## config.mk

```make
export PLATFORM = asap7
export DESIGN_NAME = io_pin_conditioner
export DESIGN_NICKNAME = d
export VERILOG_FILES = /design/src/rtl/io_pin_conditioner.sv
export SDC_FILE = /design/constraint.sdc
export NUM_CORES = 1
export LEC_CHECK = 0
export BUFFER_PORTS_ARGS = -buffer_cell BUFx4_ASAP7_75t_R
export CORE_AREA = 1 1 12.8 13
export CORNER = WC
export DETAILED_ROUTE_END_ITERATION = 16
export DIE_AREA = 0 0 13.8 14
export GPL_TIMING_DRIVEN = 1
export PLACE_DENSITY = 0.89
export SLEW_MARGIN = 10
export SYNTH_ARGS = -nofsm -noshare
export SYNTH_HDL_FRONTEND = slang
export SYNTH_SLANG_ARGS = --single-unit
export TNS_END_PERCENT = 30
```

## constraint.sdc

```tcl
# times in ps, capacitances in fF
create_clock -name clk -period 540 [get_ports clk]
set_clock_uncertainty 10 [all_clocks]
set_input_delay 108 -clock clk [delete_from_list [all_inputs] [get_ports clk]]
set_output_delay 108 -clock clk [all_outputs]
set_load 1 [all_outputs]
```

## src/rtl/io_pin_conditioner.sv

```systemverilog
// io_pin_conditioner: conditions raw asynchronous pad inputs for the io filter.
// Each pin passes through a 2-flop synchronizer and then a run-time programmable
// stability counter. A new level is adopted only after it has been stable for
// db_limit+1 cycles. Output-direction pins are forced low.
// Optional feature macro: IO_COND_CHANGE_LATCH_EN adds sticky per-pin change
// flags with per-pin clear strobes. When the macro is undefined, change_flags
// is tied to zero and change_clr is ignored.
module io_pin_conditioner #(
    parameter int PINS = 16,
    parameter int DB_W = 4
) (
    input  logic            clk,
    input  logic            rst_n,
    input  logic [PINS-1:0] pin_dir,
    input  logic [PINS-1:0] pad_in,
    input  logic [DB_W-1:0] db_limit,
    output logic [PINS-1:0] pin_data_out,
    output logic [PINS-1:0] change_flags,
    input  logic [PINS-1:0] change_clr
);

    logic [PINS-1:0] sync1_r;
    logic [PINS-1:0] sync2_r;
    logic [PINS-1:0] filt_r;
    logic [DB_W-1:0] cnt_r     [PINS];

    logic [PINS-1:0] filt_nxt_s;
    logic [DB_W-1:0] cnt_nxt_s [PINS];
    logic [PINS-1:0] chg_set_s;

    // Two-flop synchronizer on every pad, independent of pin direction.
    always_ff @(posedge clk) begin
        if (!rst_n) begin
            sync1_r <= {PINS{1'b0}};
            sync2_r <= {PINS{1'b0}};
        end else begin
            sync1_r <= pad_in;
            sync2_r <= sync1_r;
        end
    end

    // Per-pin debounce next-state: force output pins low, otherwise count stability.
    always_comb begin
        for (int i = 0; i < PINS; i++) begin
            filt_nxt_s[i] = filt_r[i];
            cnt_nxt_s[i]  = cnt_r[i];
            chg_set_s[i]  = 1'b0;
            if (pin_dir[i]) begin
                filt_nxt_s[i] = 1'b0;
                cnt_nxt_s[i]  = {DB_W{1'b0}};
            end else if (sync2_r[i] == filt_r[i]) begin
                // Level matches the committed value: cancel any pending change.
                cnt_nxt_s[i]  = {DB_W{1'b0}};
            end else if (cnt_r[i] >= db_limit) begin
                // Stable long enough (live limit, so a lowered limit commits at once).
                filt_nxt_s[i] = sync2_r[i];
                cnt_nxt_s[i]  = {DB_W{1'b0}};
                chg_set_s[i]  = 1'b1;
            end else begin
                // cnt stops at db_limit, so this increment never wraps.
                cnt_nxt_s[i]  = cnt_r[i] + DB_W'(1);
            end
        end
    end

    // Debounce state registers; reset aborts any count in progress.
    always_ff @(posedge clk) begin
        if (!rst_n) begin
            filt_r <= {PINS{1'b0}};
            for (int i = 0; i < PINS; i++) begin
                cnt_r[i] <= {DB_W{1'b0}};
            end
        end else begin
            filt_r <= filt_nxt_s;
            for (int i = 0; i < PINS; i++) begin
                cnt_r[i] <= cnt_nxt_s[i];
            end
        end
    end

    assign pin_data_out = filt_r;

`ifdef IO_COND_CHANGE_LATCH_EN
    logic [PINS-1:0] flags_r;

    // Sticky change flags: a commit of a new level sets, strobe clears, set wins.
    always_ff @(posedge clk) begin
        if (!rst_n) begin
            flags_r <= {PINS{1'b0}};
        end else begin
            flags_r <= (flags_r & ~change_clr) | chg_set_s;
        end
    end

    assign change_flags = flags_r;
`else
    logic unused_flag_inputs_s;

    assign change_flags         = {PINS{1'b0}};
    assign unused_flag_inputs_s = ^{change_clr, chg_set_s};
`endif

endmodule

```

## asap7_excerpts/config.mk

```make
# From asap7/config.mk (excerpt)
# A value set with ?= is a default, which the design's own settings replace.
export DONT_USE_CELLS          = *x1p*_ASAP7* *xp*_ASAP7*
export DONT_USE_CELLS          += SDF* ICG*
export MIN_ROUTING_LAYER       ?= M2
export MIN_CLK_ROUTING_LAYER   ?= M4
export MAX_ROUTING_LAYER       ?= M7
```

## asap7_excerpts/tech.lef

```lef
# From asap7/lef/asap7_tech_1x_201209.lef (excerpt)
LAYER M2
  TYPE ROUTING ;
  DIRECTION HORIZONTAL ;
  WIDTH 0.018 ;
  PITCH 0.045 0.036 ;
END M2
LAYER M3
  TYPE ROUTING ;
  DIRECTION VERTICAL ;
  PITCH 0.036 ;
  WIDTH 0.018 ;
END M3
LAYER M4
  TYPE ROUTING ;
  DIRECTION HORIZONTAL ;
  PITCH 0.048 ;
  WIDTH 0.024 ;
END M4
LAYER M5
  TYPE ROUTING ;
  DIRECTION VERTICAL ;
  PITCH 0.048 ;
  WIDTH 0.024 ;
END M5
LAYER M6
  TYPE ROUTING ;
  DIRECTION HORIZONTAL ;
  PITCH 0.064 ;
  WIDTH 0.032 ;
END M6
LAYER M7
  TYPE ROUTING ;
  DIRECTION VERTICAL ;
  PITCH 0.064 ;
  WIDTH 0.032 ;
  TYPE ROUTING ;
  DIRECTION VERTICAL ;
END M7
# From asap7/lef/asap7sc7p5t_28_R_1x_220121a.lef (excerpt)
SITE asap7sc7p5t
  CLASS CORE ;
  SIZE 0.054 BY 0.270 ;
END asap7sc7p5t
```

## asap7_excerpts/setRC.tcl

```tcl
# From asap7/setRC.tcl (excerpt)
# Resistance in kohm and capacitance in fF, per um of wire. Final timing uses extracted values instead.
set_layer_rc -layer M2 -resistance 4.62311E-02 -capacitance 1.84542E-01
set_layer_rc -layer M3 -resistance 3.63251E-02 -capacitance 1.53955E-01
set_layer_rc -layer M4 -resistance 2.03083E-02 -capacitance 1.89434E-01
set_layer_rc -layer M5 -resistance 1.93005E-02 -capacitance 1.71593E-01
set_layer_rc -layer M6 -resistance 1.18619E-02 -capacitance 1.76146E-01
set_layer_rc -layer M7 -resistance 1.25311E-02 -capacitance 1.47030E-01
set_wire_rc -signal -resistance 3.23151E-02 -capacitance 1.73323E-01
set_wire_rc -clock -resistance 5.13971E-02 -capacitance 1.44549E-01
```

## asap7_excerpts/cells.lib

```liberty
/* Parts of the Liberty data used for synthesis and timing (excerpt, values as in the source). It
   holds, for a selection of cell families, the type with the most instances after synthesis (run
   1). It also covers part of the worst setup path after layout (run 1). Delay tables are given for
   some arcs of that path, cut to the rows and columns near its slews and loads. Of an arc's
   conditions, only those that set its delay on the path are kept. Units and nominal conditions, the
   same in each file, are given once. Everything else is left out. */
/* asap7/lib/NLDM/asap7sc7p5t_INVBUF_RVT_SS_nldm_220122.lib.gz */
library (asap7sc7p5t_INVBUF_RVT_SS_nldm_211120) {
  delay_model : table_lookup;
  capacitive_load_unit (1,ff);
  leakage_power_unit : "1pW";
  time_unit : "1ps";
  voltage_unit : "1V";
  input_threshold_pct_fall : 50;
  input_threshold_pct_rise : 50;
  nom_temperature : 100;
  nom_voltage : 0.63;
  output_threshold_pct_fall : 50;
  output_threshold_pct_rise : 50;
  slew_lower_threshold_pct_fall : 10;
  slew_lower_threshold_pct_rise : 10;
  slew_upper_threshold_pct_fall : 90;
  slew_upper_threshold_pct_rise : 90;
  operating_conditions (PVT_0P63V_100C) {
    process : 1;
    temperature : 100;
    voltage : 0.63;
  }
  lu_table_template (delay_template_7x7_x1) {
    variable_1 : input_net_transition;
    variable_2 : total_output_net_capacitance;
  }
  cell (BUFx4_ASAP7_75t_R) {
    area : 0.10206;
    pin (Y) {
      direction : output;
      function : "A";
      timing () {
        related_pin : "A";
        timing_sense : positive_unate;
        timing_type : combinational;
        cell_rise (delay_template_7x7_x1) {
          index_1 ("5, 10, 20");
          index_2 ("23.04, 46.08, 92.16");
          values ( \
            "68.8996, 106.243, 180.491", \
            "70.6716, 108.036, 182.248", \
            "74.2905, 111.627, 185.888" \
          );
        }
      }
    }
    pin (A) {
      direction : input;
      capacitance : 0.511385;
    }
  }
}
/* asap7/lib/NLDM/asap7sc7p5t_OA_RVT_SS_nldm_211120.lib.gz */
library (asap7sc7p5t_OA_RVT_SS_nldm_211120) {
  lu_table_template (delay_template_7x7_x1) {
    variable_1 : input_net_transition;
    variable_2 : total_output_net_capacitance;
  }
  cell (OA22x2_ASAP7_75t_R) {
    area : 0.1458;
    pin (Y) {
      direction : output;
      function : "(A1 * B1) + (A1 * B2) + (A2 * B1) + (A2 * B2)";
      timing () {
        related_pin : "A2";
        timing_sense : positive_unate;
        timing_type : combinational;
        when : "(!A1 * B1 * !B2)";
        cell_rise (delay_template_7x7_x1) {
          index_1 ("20, 40, 80, 160");
          index_2 ("1.44, 2.88");
          values ( \
            "35.5877, 41.3911", \
            "42.2757, 48.0093", \
            "52.5801, 58.4769", \
            "66.8681, 73.008" \
          );
        }
      }
    }
    pin (A1) {
      direction : input;
      capacitance : 0.505509;
    }
    pin (A2) {
      direction : input;
      capacitance : 0.543659;
    }
    pin (B1) {
      direction : input;
      capacitance : 0.46075;
    }
    pin (B2) {
      direction : input;
      capacitance : 0.51334;
    }
  }
}
/* asap7/lib/NLDM/asap7sc7p5t_SEQ_RVT_SS_nldm_220123.lib */
library (asap7sc7p5t_SEQ_RVT_SS_nldm_220123) {
  cell (DFFHQNx1_ASAP7_75t_R) {
    area : 0.2916;
    leakage_power () {
      value : 3148.24;
    }
    pin (QN) {
      direction : output;
      function : "IQN";
    }
    pin (CLK) {
      direction : input;
      capacitance : 0.446638;
    }
    pin (D) {
      direction : input;
      capacitance : 0.524726;
    }
    ff (IQN,IQNN) {
      clocked_on : "CLK";
      next_state : "!D";
    }
  }
}
/* asap7/lib/NLDM/asap7sc7p5t_SIMPLE_RVT_SS_nldm_211120.lib.gz */
library (asap7sc7p5t_SIMPLE_RVT_SS_nldm_211120) {
  lu_table_template (delay_template_7x7_x1) {
    variable_1 : input_net_transition;
    variable_2 : total_output_net_capacitance;
  }
  cell (AND2x2_ASAP7_75t_R) {
    area : 0.08748;
    leakage_power () {
      value : 2258.46;
    }
    pin (Y) {
      direction : output;
      function : "(A * B)";
    }
    pin (A) {
      direction : input;
      capacitance : 0.447496;
    }
    pin (B) {
      direction : input;
      capacitance : 0.490388;
    }
  }
  cell (AND3x2_ASAP7_75t_R) {
    area : 0.10206;
    pin (Y) {
      direction : output;
      function : "(A * B * C)";
      timing () {
        related_pin : "A";
        timing_sense : positive_unate;
        timing_type : combinational;
        cell_rise (delay_template_7x7_x1) {
          index_1 ("20, 40, 80");
          index_2 ("1.44, 2.88");
          values ( \
            "43.343, 49.9639", \
            "49.6849, 56.2925", \
            "60.5579, 67.3084" \
          );
        }
      }
    }
    pin (A) {
      direction : input;
      capacitance : 0.548068;
    }
    pin (B) {
      direction : input;
      capacitance : 0.509482;
    }
    pin (C) {
      direction : input;
      capacitance : 0.542222;
    }
  }
  cell (AND5x1_ASAP7_75t_R) {
    area : 0.11664;
    pin (Y) {
      direction : output;
      function : "(A * B * C * D * E)";
      timing () {
        related_pin : "D";
        timing_sense : positive_unate;
        timing_type : combinational;
        cell_rise (delay_template_7x7_x1) {
          index_1 ("20, 40, 80");
          index_2 ("5.76, 11.52");
          values ( \
            "94.3421, 132.114", \
            "97.9564, 135.735", \
            "104.178, 141.967" \
          );
        }
      }
    }
    pin (A) {
      direction : input;
      capacitance : 0.481024;
    }
    pin (B) {
      direction : input;
      capacitance : 0.433086;
    }
    pin (C) {
      direction : input;
      capacitance : 0.431762;
    }
    pin (D) {
      direction : input;
      capacitance : 0.431474;
    }
    pin (E) {
      direction : input;
      capacitance : 0.469494;
    }
  }
  cell (OR2x6_ASAP7_75t_R) {
    area : 0.17496;
    pin (Y) {
      direction : output;
      function : "(A) + (B)";
      timing () {
        related_pin : "A";
        timing_sense : positive_unate;
        timing_type : combinational;
        cell_rise (delay_template_7x7_x1) {
          index_1 ("80, 160");
          index_2 ("5.76, 11.52, 23.04");
          values ( \
            "55.7269, 62.9268, 75.9771", \
            "72.581, 80.1114, 93.3835" \
          );
        }
      }
    }
    pin (A) {
      direction : input;
      capacitance : 0.949366;
    }
    pin (B) {
      direction : input;
      capacitance : 0.935059;
    }
  }
  cell (XOR2x2_ASAP7_75t_R) {
    area : 0.16038;
    leakage_power () {
      value : 3291.53;
    }
    pin (Y) {
      direction : output;
      function : "(A * !B) + (!A * B)";
    }
    pin (A) {
      direction : input;
      capacitance : 0.847255;
    }
    pin (B) {
      direction : input;
      capacitance : 0.901156;
    }
  }
}
```

# Use of the excerpt's cells after synthesis (run 1)
synth_cells_by_type:
  columns: ["cell_type", "n", "total_area_um2"]
  rows:
  - ["DFFHQNx1", 112, 32.659]
  - ["AND2x2", 96, 8.398]
  - ["XOR2x2", 48, 7.698]
  - ["AND5x1", 16, 1.866]
  - ["OA22x2", 13, 1.895]
  - ["AND3x2", 11, 1.123]
  - ["OR2x6", 1, 0.175]
  - ["types not in the excerpt (18)", 269, 28.241]
  - ["total", 566, 82.056]

# Cell delays on the worst setup path of the routed design (run 1)
# Extracted parasitics: loads include the wires, and delays are computed at the effective capacitance, not at the whole load.
layout_path_start:
  kind: "input to register"
  port_arrival_ps: 108.0
layout_path_arcs:
  columns: ["cell_type", "arc", "edge_in_out", "wire_delay_in_ps", "input_slew_ps", "load_fF", "arc_delay_ps", "t_out_ps"]
  rows:
  - ["BUFx4", "A -> Y", "rise -> rise", 0.0, 0.1, 38.53, 86.4, 194.4]
  - ["OR2x6", "A -> Y", "rise -> rise", 7.1, 159.6, 11.32, 79.0, 280.5]
  - ["OA22x2", "A2 -> Y", "rise -> rise", 2.0, 41.2, 2.45, 46.5, 328.9]
  - ["AND5x1", "D -> Y", "rise -> rise", 0.3, 27.8, 2.76, 75.9, 405.2]
  - ["AND3x2", "A -> Y", "rise -> rise", 0.5, 56.4, 0.77, 51.0, 456.7]
layout_capture:
  arrival_ps: 456.7
  required_time_ps: 604.2
  path_slack_ps: 147.4

==> results of run 1 <==
power groups by stage:
| stage | combinational (W) | sequential (W) | clock, W |
|---|---|---|---|
| 6_report | 0.0000314 | 0.000197 | 0.000103 |
| 5_1_grt | 0.0000329 | 0.000197 | 0.000110 |
| 4_1_cts | 0.0000315 | 0.000197 | 0.000103 |
| 3_5_place_dp | 0.0000314 | 0.000205 | 0 |
| 3_3_place_gp | 0.0000307 | 0.000205 | 0 |
| 2_1_floorplan | 0.0000283 | 0.000205 | 0 |
flip-flops by register name, summed over array words and instances (netlist names):
signal	cells
sync1_r	16
cnt_r	64
sync2_r	16
pin_data_out	16
cell usage after synthesis (all sizes together):
cell type / n / area (sq um)
AND5: 16 / 1.87
OA22: 13 / 1.90
AND3: 32 / 2.96
DFFHQN: 112 / 32.7
AND2: 96 / 8.40
TIELO: 1 / 0.0437
BUF: 52 / 6.24
AOI21: 16 / 1.87
OA211: 32 / 3.73
OAI21: 16 / 1.87
MAJ: 3 / 0.394
OR3: 16 / 1.40
OR2: 4 / 0.437
XOR2: 48 / 7.70
OR4: 16 / 1.63
INV: 48 / 2.10
XNOR2: 32 / 5.54
OA21: 13 / 1.33
kinds of logic (layout without fill, tap and decap cells):
family	Yosys count	in the layout	synth area share
AND/OR/NAND/NOR	180	180	0.203
flip-flops	112	112	0.398
buffers and inverters	100	119	0.102
AO/OA/AOI/OAI	90	90	0.130
XOR/XNOR	80	80	0.161
adder cells (fa/ha/maj)	3	3	0.00480
other	1	16	0.000533
per-layer routing:
layer / vias up / track usage / share of wire
M6: 0 / 0 / 0
M4: 55 / 0.0232 / 0.070
M2: 2491 / 0.157 / 0.37
M1: 1868 / - / -
M7: - / 0 / 0
M5: 0 / 0.0330 / 0.044
M3: 194 / 0.166 / 0.51
stage by stage:
| step | cell area [sq um] | worst slack [ps] | std cells |
|---|---|---|---|
| after floorplan | 82.7 | 151 | 581 |
| after global placement | 84.7 | 52.3 | 672 |
| after detailed placement | 84.7 | 46.0 | 672 |
| after CTS | 86.5 | 149 | 688 |
| after global routing | 86.5 | 144 | 688 |
| final | 86.5 | 147 | 688 |
cell type report:
| cell class | instances | area share |
|---|---|---|
| clock buffers | 15 | 0.0197 |
| clock inverters | 1 | 0.000843 |
| inverters | 48 | 0.0243 |
| multi-input cells | 353 | 0.474 |
| flip-flops and latches | 112 | 0.378 |
| well taps | 88 | 0.0297 |
| tie cells | 16 | 0.00809 |
| repair buffers | 55 | 0.0653 |
critical path, cell delays in order:
cell and delay, ps:
BUFx4 86, OR2x6 79, OA22x2 46, AND5x1 76, AND3x2 51
path summary, 6_finish.rpt:
path / slack [ps] / from / to / cells past startpoint
max: 147 / db_limit[3] / cnt_r[1][2]$_SDFF_PP0_ / 5
min: 36 / pad_in[13] / sync1_r[13]$_SDFF_PN0_ / 2
max reg2reg: 176 / cnt_r[1][2]$_SDFF_PP0_ / cnt_r[1][2]$_SDFF_PP0_ / 4
min reg2reg: 74 / sync1_r[8]$_SDFF_PN0_ / sync2_r[8]$_SDFF_PN0_ / 2
==> summary.txt, run 1 <==
Power and ir drop
  • Clk pwr share: 0.310
  • Switching power: around 0.000073 W
  • Pleak: 1140 nW
  • P_int: 0.000257 W
  • Max VDD drop: 0.00124 V
  • Sequential share of power: 0.595
  • Combinational Power Share: 0.095
  • Sw Share: 0.221
  • Total Power: 0.000331 W
  • Pwr dens: 3830 mW/mm^2

Finish
  • Fillers: 670
  • Final nets: 649
  • Layout cell share with drive strength beyond 1: 0.492
  • Most common cell after layout, fill and taps aside: DFFHQNx1
  • Most frequent cells in the layout: DFFHQNx1, AND2x2, BUFx4
  • Final Util: 0.618
  • Ant. Diodes: 0
  • Register area: 32.7 sq um
  • Layout area overhead: 5.37%
  • Multi-input gate area: 41.0 sq um

Timing
  • Fraction of the cycle the final worst path needs: 0.727
  • Relative slew slack: 0.482
  • Max Freq: 2.55 GHz
  • Hold Violations, Final: 0
  • Hold Slack: 36.0 ps
  • # setup viols final: 0
  • Tmin final: 393 ps
  • RSZ-0062 raised after global routing: no
  • Least-Margin Pin Slew: about 170 ps
  • Max-slew violations: 0
  • Fin Setup TNS: 0 ps

GRT
  • GRT Overall Usage: 0.0779
  • Vias in the first global route: between 4000 and 5000
  • Pin count of the biggest net entering global routing: 65
  • First-pass GRT wire length: 2.00 mm
  • GRT overflow: 0

Routing
  • DR DRC count: 0
  • Vias: 4608
  • Via-to-Cell Ratio: 6.70
  • DR WL/cell: 1.74 um
  • DRT iter0 DRCs: 96
  • M3 Routed Length: 612 um
  • Wl on M2: around 450 um
  • DRT antenna net count: 0
  • DRT Pass-1 Iters: 4
  • WL M4: 83 um
  • Total wire length: 1.19 mm

Floorplanning
  • Io pins: 86
  • Initial core utilization: 0.587
  • Die area: approximately 190 sq um
  • Die Ht: between 10 and 15 um
  • Rows: 44
  • Core Area: 140 sq um
  • Die Width: around 14 um

Place
  • GP Congestion: 0.521
  • Buffers added on ports: 53
  • Detail Placement HPWL: 861 um

Clocking
  • Root Driver: BUFx4
  • CTS tree: built
  • H-tree levels: 3
  • Setup Buffers After CTS: 0
  • Resize count post-CTS: 0
  • Worst skew pair latency: 98 ps
  • # hold bufs at CTS: 0
  • Clk slew on worst S/H paths: 44 ps
  • CTS sink cnt: 112
  • Clock tree buffer depth: 2
  • TritonCTS buffer count: 9

Logic synthesis
  • Mapped Avg Cell Area: around 0.14 sq um
  • Mapped Cells: 566
  • Synthesized cell area: approximately 82 sq um
  • Sequential area share after synthesis: 0.398
  • Syn. warnings: 1
  • Yosys cell types: 25
  • Synthesized flop and latch total: roughly 110

Job
  • MaxCap Viol Count: 0

Setup path
  • WS Path Type: primary input to flop
  • Worst EP arrival: 457 ps
  • Crit Path Max Fanout: 33
  • Worst Path Required: 604 ps
  • Crit path launch type: primary input
  • Worst setup EP type: flop

Min path
  • Worst Hold Class: primary input to flop

Run status
  • Status: completed
No activity file was read; power rests on OpenSTA's default activity.
==> run 2, diff against run 1 <==
ABC_AREA = 1   (was not set)
CORE_AREA = 1 1 13.6 13.8   (was 1 1 12.8 13)
DIE_AREA = 0 0 14.6 14.8   (was 0 0 13.8 14)
PLACE_DENSITY = 0.88   (was 0.89)
clock period = 380 ps   (was 540 ps; I/O delays follow)
==> summary.txt, run 2 <==
Place
  • DP Cell Count: 829
  • Detail Placement HPWL: between 1 and 1.5 mm
  • GP Congestion: 0.534
  • Buffers added on ports: 53

Routing
  • DR WL/cell: between 1.5 and 2 um
  • Vias: 5211
  • M3 Routed Length: 718 um
  • DRT Pass-1 Iters: 3
  • DRT iter0 DRCs: 85
  • DR DRC count: 0
  • Wl on M2: 496 um
  • Via-to-Cell Ratio: 6.06
  • DRT antenna net count: 0
  • Total wire length: between 1 and 1.5 mm
  • WL M4: 85 um

Logic synthesis
  • Async SR Flop Fraction: 0
  • Synthesized flop and latch total: 112
  • Most common library cells after synthesis: DFFHQNx1, AND2x2, NOR2x1
  • Top FF cell, synth: DFFHQNx1
  • Syn. warnings: 1
  • Top cells by area, synth: DFFHQNx1, XOR2x2, AND2x2, NOR2x1, NAND2x1
  • Synth area leader: DFFHQNx1
  • Mapped Cells: 686
  • Yosys cell types: 23
  • Sequential area share after synthesis: 0.354
  • Mapped Avg Cell Area: 0.134 sq um
  • Most common cell in the netlist: DFFHQNx1
  • Fraction of post-synthesis cell area in the top cell type by area: 0.354
  • Synthesized cell area: 92.1 sq um

Clocking
  • TritonCTS buffer count: 9
  • Setup Buffers After CTS: 0
  • # hold bufs at CTS: 0
  • Resize count post-CTS: 0
  • H-tree levels: 3
  • Clock tree buffer depth: 2
  • CTS tree: built
  • Clk slew on worst S/H paths: 45 ps
  • Worst skew pair latency: 96 ps
  • CTS sink cnt: 112
  • Root Driver: BUFx4

Finish
  • Layout cell share with drive strength beyond 1: 0.380
  • Layout area overhead: 10.4%
  • Ant. Diodes: 0
  • Multi-input gate area: 52.4 sq um
  • Register area: ~33 sq um
  • Most common cell after layout, fill and taps aside: DFFHQNx1
  • Reg with most FFs: cnt_r
  • Final non-filler cell total: 860
  • Max reg flops: 64
  • Final nets: a little over 800
  • Fillers: 726
  • Most frequent cells in the layout: DFFHQNx1, AND2x2, NOR2x1

Timing
  • Max Freq: about 2.9 GHz
  • RSZ-0062 raised after global routing: no
  • Max-slew violations: 0
  • Least-Margin Pin Slew: 89.9 ps
  • Fraction of the cycle the final worst path needs: 0.920
  • Hold Slack: 14.5 ps
  • Tmin final: 350 ps
  • Relative slew slack: 0.719
  • # setup viols final: 0
  • Fin Setup TNS: 0 ps
  • Hold Violations, Final: 0

Power and ir drop
  • Combinational Power Share: 0.133
  • Clk pwr share: 0.299
  • Sw Share: 0.239
  • Sequential share of power: 0.568
  • Switching power: 0.000118 W
  • Pwr dens: roughly 5000 mW/mm^2
  • Total Power: 0.000495 W
  • Pleak: 1300 nW
  • P_int: 0.000376 W
  • Max VDD drop: 0.00209 V

Floorplanning
  • Die Width: 14.6 um
  • Die Ht: ~15 um
  • Io pins: 86
  • Rows: 47
  • Core Area: 159 sq um
  • Initial core utilization: 0.580
  • Die area: 216 sq um

GRT
  • Vias in the first global route: 5401
  • Pin count of the biggest net entering global routing: 17
  • First-pass GRT wire length: 2.26 mm
  • GRT overflow: 0
  • GRT Overall Usage: 0.0806

Setup path
  • Worst Path Required: 294 ps
  • WS Path Type: flop to primary output
  • Worst setup EP type: primary output
  • WP buf/inv: 2
  • Crit Path Max Fanout: 2
  • CP peak stage delay: around 92 ps
  • Crit path launch type: flop
  • CP max-delay cell: DFFHQNx1
  • Worst EP arrival: 264 ps
  • Cells along the critical path: INVx1 -> BUFx4
  • Cell family with most CP delay: flip-flops

Job
  • MaxCap Viol Count: 0

Run status
  • Status: completed

Min path
  • Worst Hold Class: primary input to flop
==> run 2: cell types whose count changed after synthesis, sizes merged, moves of 21 or more <==
cell / previous run / this run
NOR2: 0 / 91
NAND2: 0 / 73
OAI21: 16 / 54
AND3: 32 / 0
NOR3: 0 / 32
OA211: 32 / 0
INV: 48 / 69
==> run 2: per-stage QoR <==
step | worst slack, ps | utilization | cell area [sq um]
after floorplan | 46.0 | - | 92.8
after global placement | 16.0 | 0.621 | 98.8
after detailed placement | 8.60 | 0.621 | 98.8
after CTS | 23.2 | 0.632 | 101
after global routing | 13.2 | 0.640 | 102
final | 30.3 | 0.640 | 102
==> run 2: final timing paths <==
check                                                    from                            to  slack [ps]  depth (start not counted)
worst min register to register          sync1_r[0]$_SDFF_PN0_         sync2_r[0]$_SDFF_PN0_          58                          1
worst max-delay path            pin_data_out[13]$_SDFFE_PP0P_              pin_data_out[13]          30                          2
worst max register to register        cnt_r[0][23]$_SDFF_PP0_       cnt_r[0][20]$_SDFF_PP0_          60                          5
worst min-delay path                               pin_dir[0]  pin_data_out[0]$_SDFFE_PP0P_          15                          4
==> run 2: kinds of logic (layout without fill, tap and decap cells) <==
group / count (synthesis) / in the layout / share of synthesized area
simple gates: 304 / 304 / 0.325
flops: 112 / 112 / 0.354
buf+inv: 101 / 166 / 0.0768
compound gates: 93 / 93 / 0.113
xor+xnor: 75 / 75 / 0.131
other cells: 1 / 16 / 0.000475
==> run 2: final cells by class <==
type | count | area share
well taps | 94 | 0.0269
flip-flops and latches | 112 | 0.321
repair buffers | 82 | 0.0800
clock inverters | 1 | 0.000717
inverters | 69 | 0.0327
clock buffers | 14 | 0.0169
multi-input cells | 472 | 0.515
tie cells | 16 | 0.00688
==> run 2: layer usage <==
layer,track usage,vias to the layer above,share of wire
M1,-,2232,-
M2,0.158,2774,0.36
M3,0.180,156,0.53
M4,0.0196,49,0.063
M5,0.0323,0,0.043
M6,0,0,0
M7,0,-,0
==> run 2: power groups by stage <==
stage / logic [W] / registers (W) / clock network (W)
6_report: 0.0000660 / 0.000281 / 0.000148
5_1_grt: 0.0000691 / 0.000281 / 0.000158
4_1_cts: 0.0000641 / 0.000281 / 0.000151
3_5_place_dp: 0.0000640 / 0.000293 / 0
3_3_place_gp: 0.0000627 / 0.000293 / 0
2_1_floorplan: 0.0000541 / 0.000292 / 0
==> run 2: tightest hold or removal path: stages <==
cell and delay (ps):
BUFx4 27, NOR2x1 19, OAI21x1 13, NOR2x1 12
==> run 3, diff against run 2 <==
ABC_AREA = not set   (was 1)
CORE_AREA = 1 1 13 13.2   (was 1 1 13.6 13.8)
DIE_AREA = 0 0 14 14.2   (was 0 0 14.6 14.8)
PLACE_DENSITY = 0.87   (was 0.88)
==> summary.txt, run 3 (same netlist as run 1, synthesis figures left out) <==
Run status
  • Status: completed

Power and ir drop
  • Max VDD drop: 0.00148 V
  • Combinational Power Share: 0.108
  • Pleak: about 1200 nW
  • Clk pwr share: 0.290
  • P_int: 0.000360 W
  • Switching power: 0.000103 W
  • Sequential share of power: 0.601
  • Sw Share: 0.221
  • Pwr dens: 5080 mW/mm^2

Setup path
  • Worst Path Required: around 450 ps
  • Crit Path Max Fanout: 5
  • Crit path launch type: flop
  • Worst setup EP type: flop
  • Worst EP arrival: 432 ps
  • WS Path Type: flop to flop

Place
  • Placed Area: 88.6 sq um
  • Buffers added on ports: 53
  • DP Cell Count: 721
  • GP Congestion: roughly 0.51
  • Detail Placement HPWL: just over 900 um
  • Pre-CTS worst setup slack: -27.2 ps

Finish
  • Max reg flops: 64
  • Fillers: 648
  • Post-route cell area: 91.2 sq um
  • Ant. Diodes: 0
  • Final non-filler cell total: 749
  • Most common cell after layout, fill and taps aside: DFFHQNx1
  • Multi-input gate area: 41.0 sq um
  • Layout cell share with drive strength beyond 1: 0.539
  • Final nets: between 700 and 800
  • Layout area overhead: 11.2%
  • Reg with most FFs: cnt_r
  • Most frequent cells in the layout: DFFHQNx1, AND2x2, BUFx4
  • Register area: 32.7 sq um

Timing
  • Worst setup margin: between 15 and 20 ps
  • Fraction of the cycle the final worst path needs: 0.948
  • Least-Margin Pin Slew: 148 ps
  • Max-slew violations: 0
  • Tmin final: 360 ps
  • Fin Setup TNS: 0 ps
  • Relative slew slack: 0.536
  • Max Freq: 2.78 GHz
  • # setup viols final: 0
  • Hold Violations, Final: 0
  • RSZ-0062 raised after global routing: no

Routing
  • Via-to-Cell Ratio: 6.57
  • DRT Pass-1 Iters: 3
  • DRT antenna net count: 0
  • Total wire length: 1.25 mm
  • DRT iter0 DRCs: just over 90
  • DR WL/cell: between 1.5 and 2 um
  • Vias: 4923
  • DR DRC count: 0

Clocking
  • H-tree levels: 3
  • Clk slew on worst S/H paths: 43 ps
  • # hold bufs at CTS: 0
  • Resize count post-CTS: 0
  • CTS sink cnt: 112
  • Root Driver: BUFx4
  • CTS tree: built
  • TritonCTS buffer count: 9
  • Clock tree buffer depth: 2
  • Worst skew pair latency: 98 ps
  • Setup Buffers After CTS: 0

GRT
  • Vias in the first global route: 4925
  • First-pass GRT wire length: 2.07 mm
  • GRT overflow: 0
  • GRT Overall Usage: 0.0798
  • Pin count of the biggest net entering global routing: 56

Floorplanning
  • Initial core utilization: 0.579
  • Core Area: around 140 sq um
  • Rows: 44
  • Die area: 199 sq um
  • Die Ht: 14.2 um
  • Die Width: 14 um
  • Io pins: 86

Job
  • MaxCap Viol Count: 0

Min path
  • Worst Hold Class: primary input to flop
run 3: cell types whose count changed in the layout (fill, tap and decap cells not counted), sizes merged, moves of 22 or more:
| cell | previous run | this run |
|---|---|---|
| INV | 70 | 48 |
| NAND2 | 73 | 0 |
| AND3 | 0 | 32 |
| BUF | 96 | 132 |
| NOR2 | 91 | 0 |
| NOR3 | 32 | 0 |
| OAI21 | 54 | 16 |
| OA211 | 0 | 32 |
run 3: worst paths after layout:
kind	to	depth (start not counted)	slack, ps	from
max reg2reg	cnt_r[0][18]$_SDFF_PP0_	4	20	cnt_r[0][18]$_SDFF_PP0_
min	sync1_r[6]$_SDFF_PN0_	3	31	pad_in[6]
min reg2reg	sync2_r[11]$_SDFF_PN0_	2	78	sync1_r[11]$_SDFF_PN0_
max	cnt_r[0][18]$_SDFF_PP0_	4	20	cnt_r[0][18]$_SDFF_PP0_
run 3: final cells by class:
cell class                      count  area share
Sequential cell                   112       0.358
Tap cell                           88      0.0281
Tie cell                           16     0.00767
Timing Repair Buffer              120       0.118
Inverter                           48      0.0230
Multi-Input combinational cell    353       0.450
Clock buffer                       12      0.0158
run 3: power groups by stage:
stage / combinational (W) / clock [W] / sequential (W)
detailed placement: 0.0000479 / 0 / 0.000291
global placement: 0.0000470 / 0 / 0.000291
global route: 0.0000527 / 0.000145 / 0.000279
floorplan: 0.0000398 / 0 / 0.000291
CTS: 0.0000481 / 0.000137 / 0.000279
finish: 0.0000501 / 0.000135 / 0.000279
run 3: worst max-delay path, cell delays in order, from the launching register on:
cell and delay (ps):
DFFHQNx1 116, XNOR2x1 49, OR4x1 44, AND5x1 76, AND3x2 49
run 3: through the flow:
stage | utilization | power (W) | hold WS, ps
global route | 0.644 | 0.000476 | 22.3
detailed placement | 0.625 | 0.000339 | 81.1
global placement | 0.625 | 0.000338 | 80.8
floorplan | - | 0.000331 | 75.6
CTS | 0.635 | 0.000464 | 0.324
finish | 0.644 | 0.000464 | 31.0
run 3: routing by layer:
metal	vias to the layer above	routed length (um)	track usage
M1	1988	-	-
M2	2673	454	0.162
M3	209	647	0.171
M4	53	93	0.0225
M5	0	49	0.0318
M6	0	0	0
M7	-	0	0
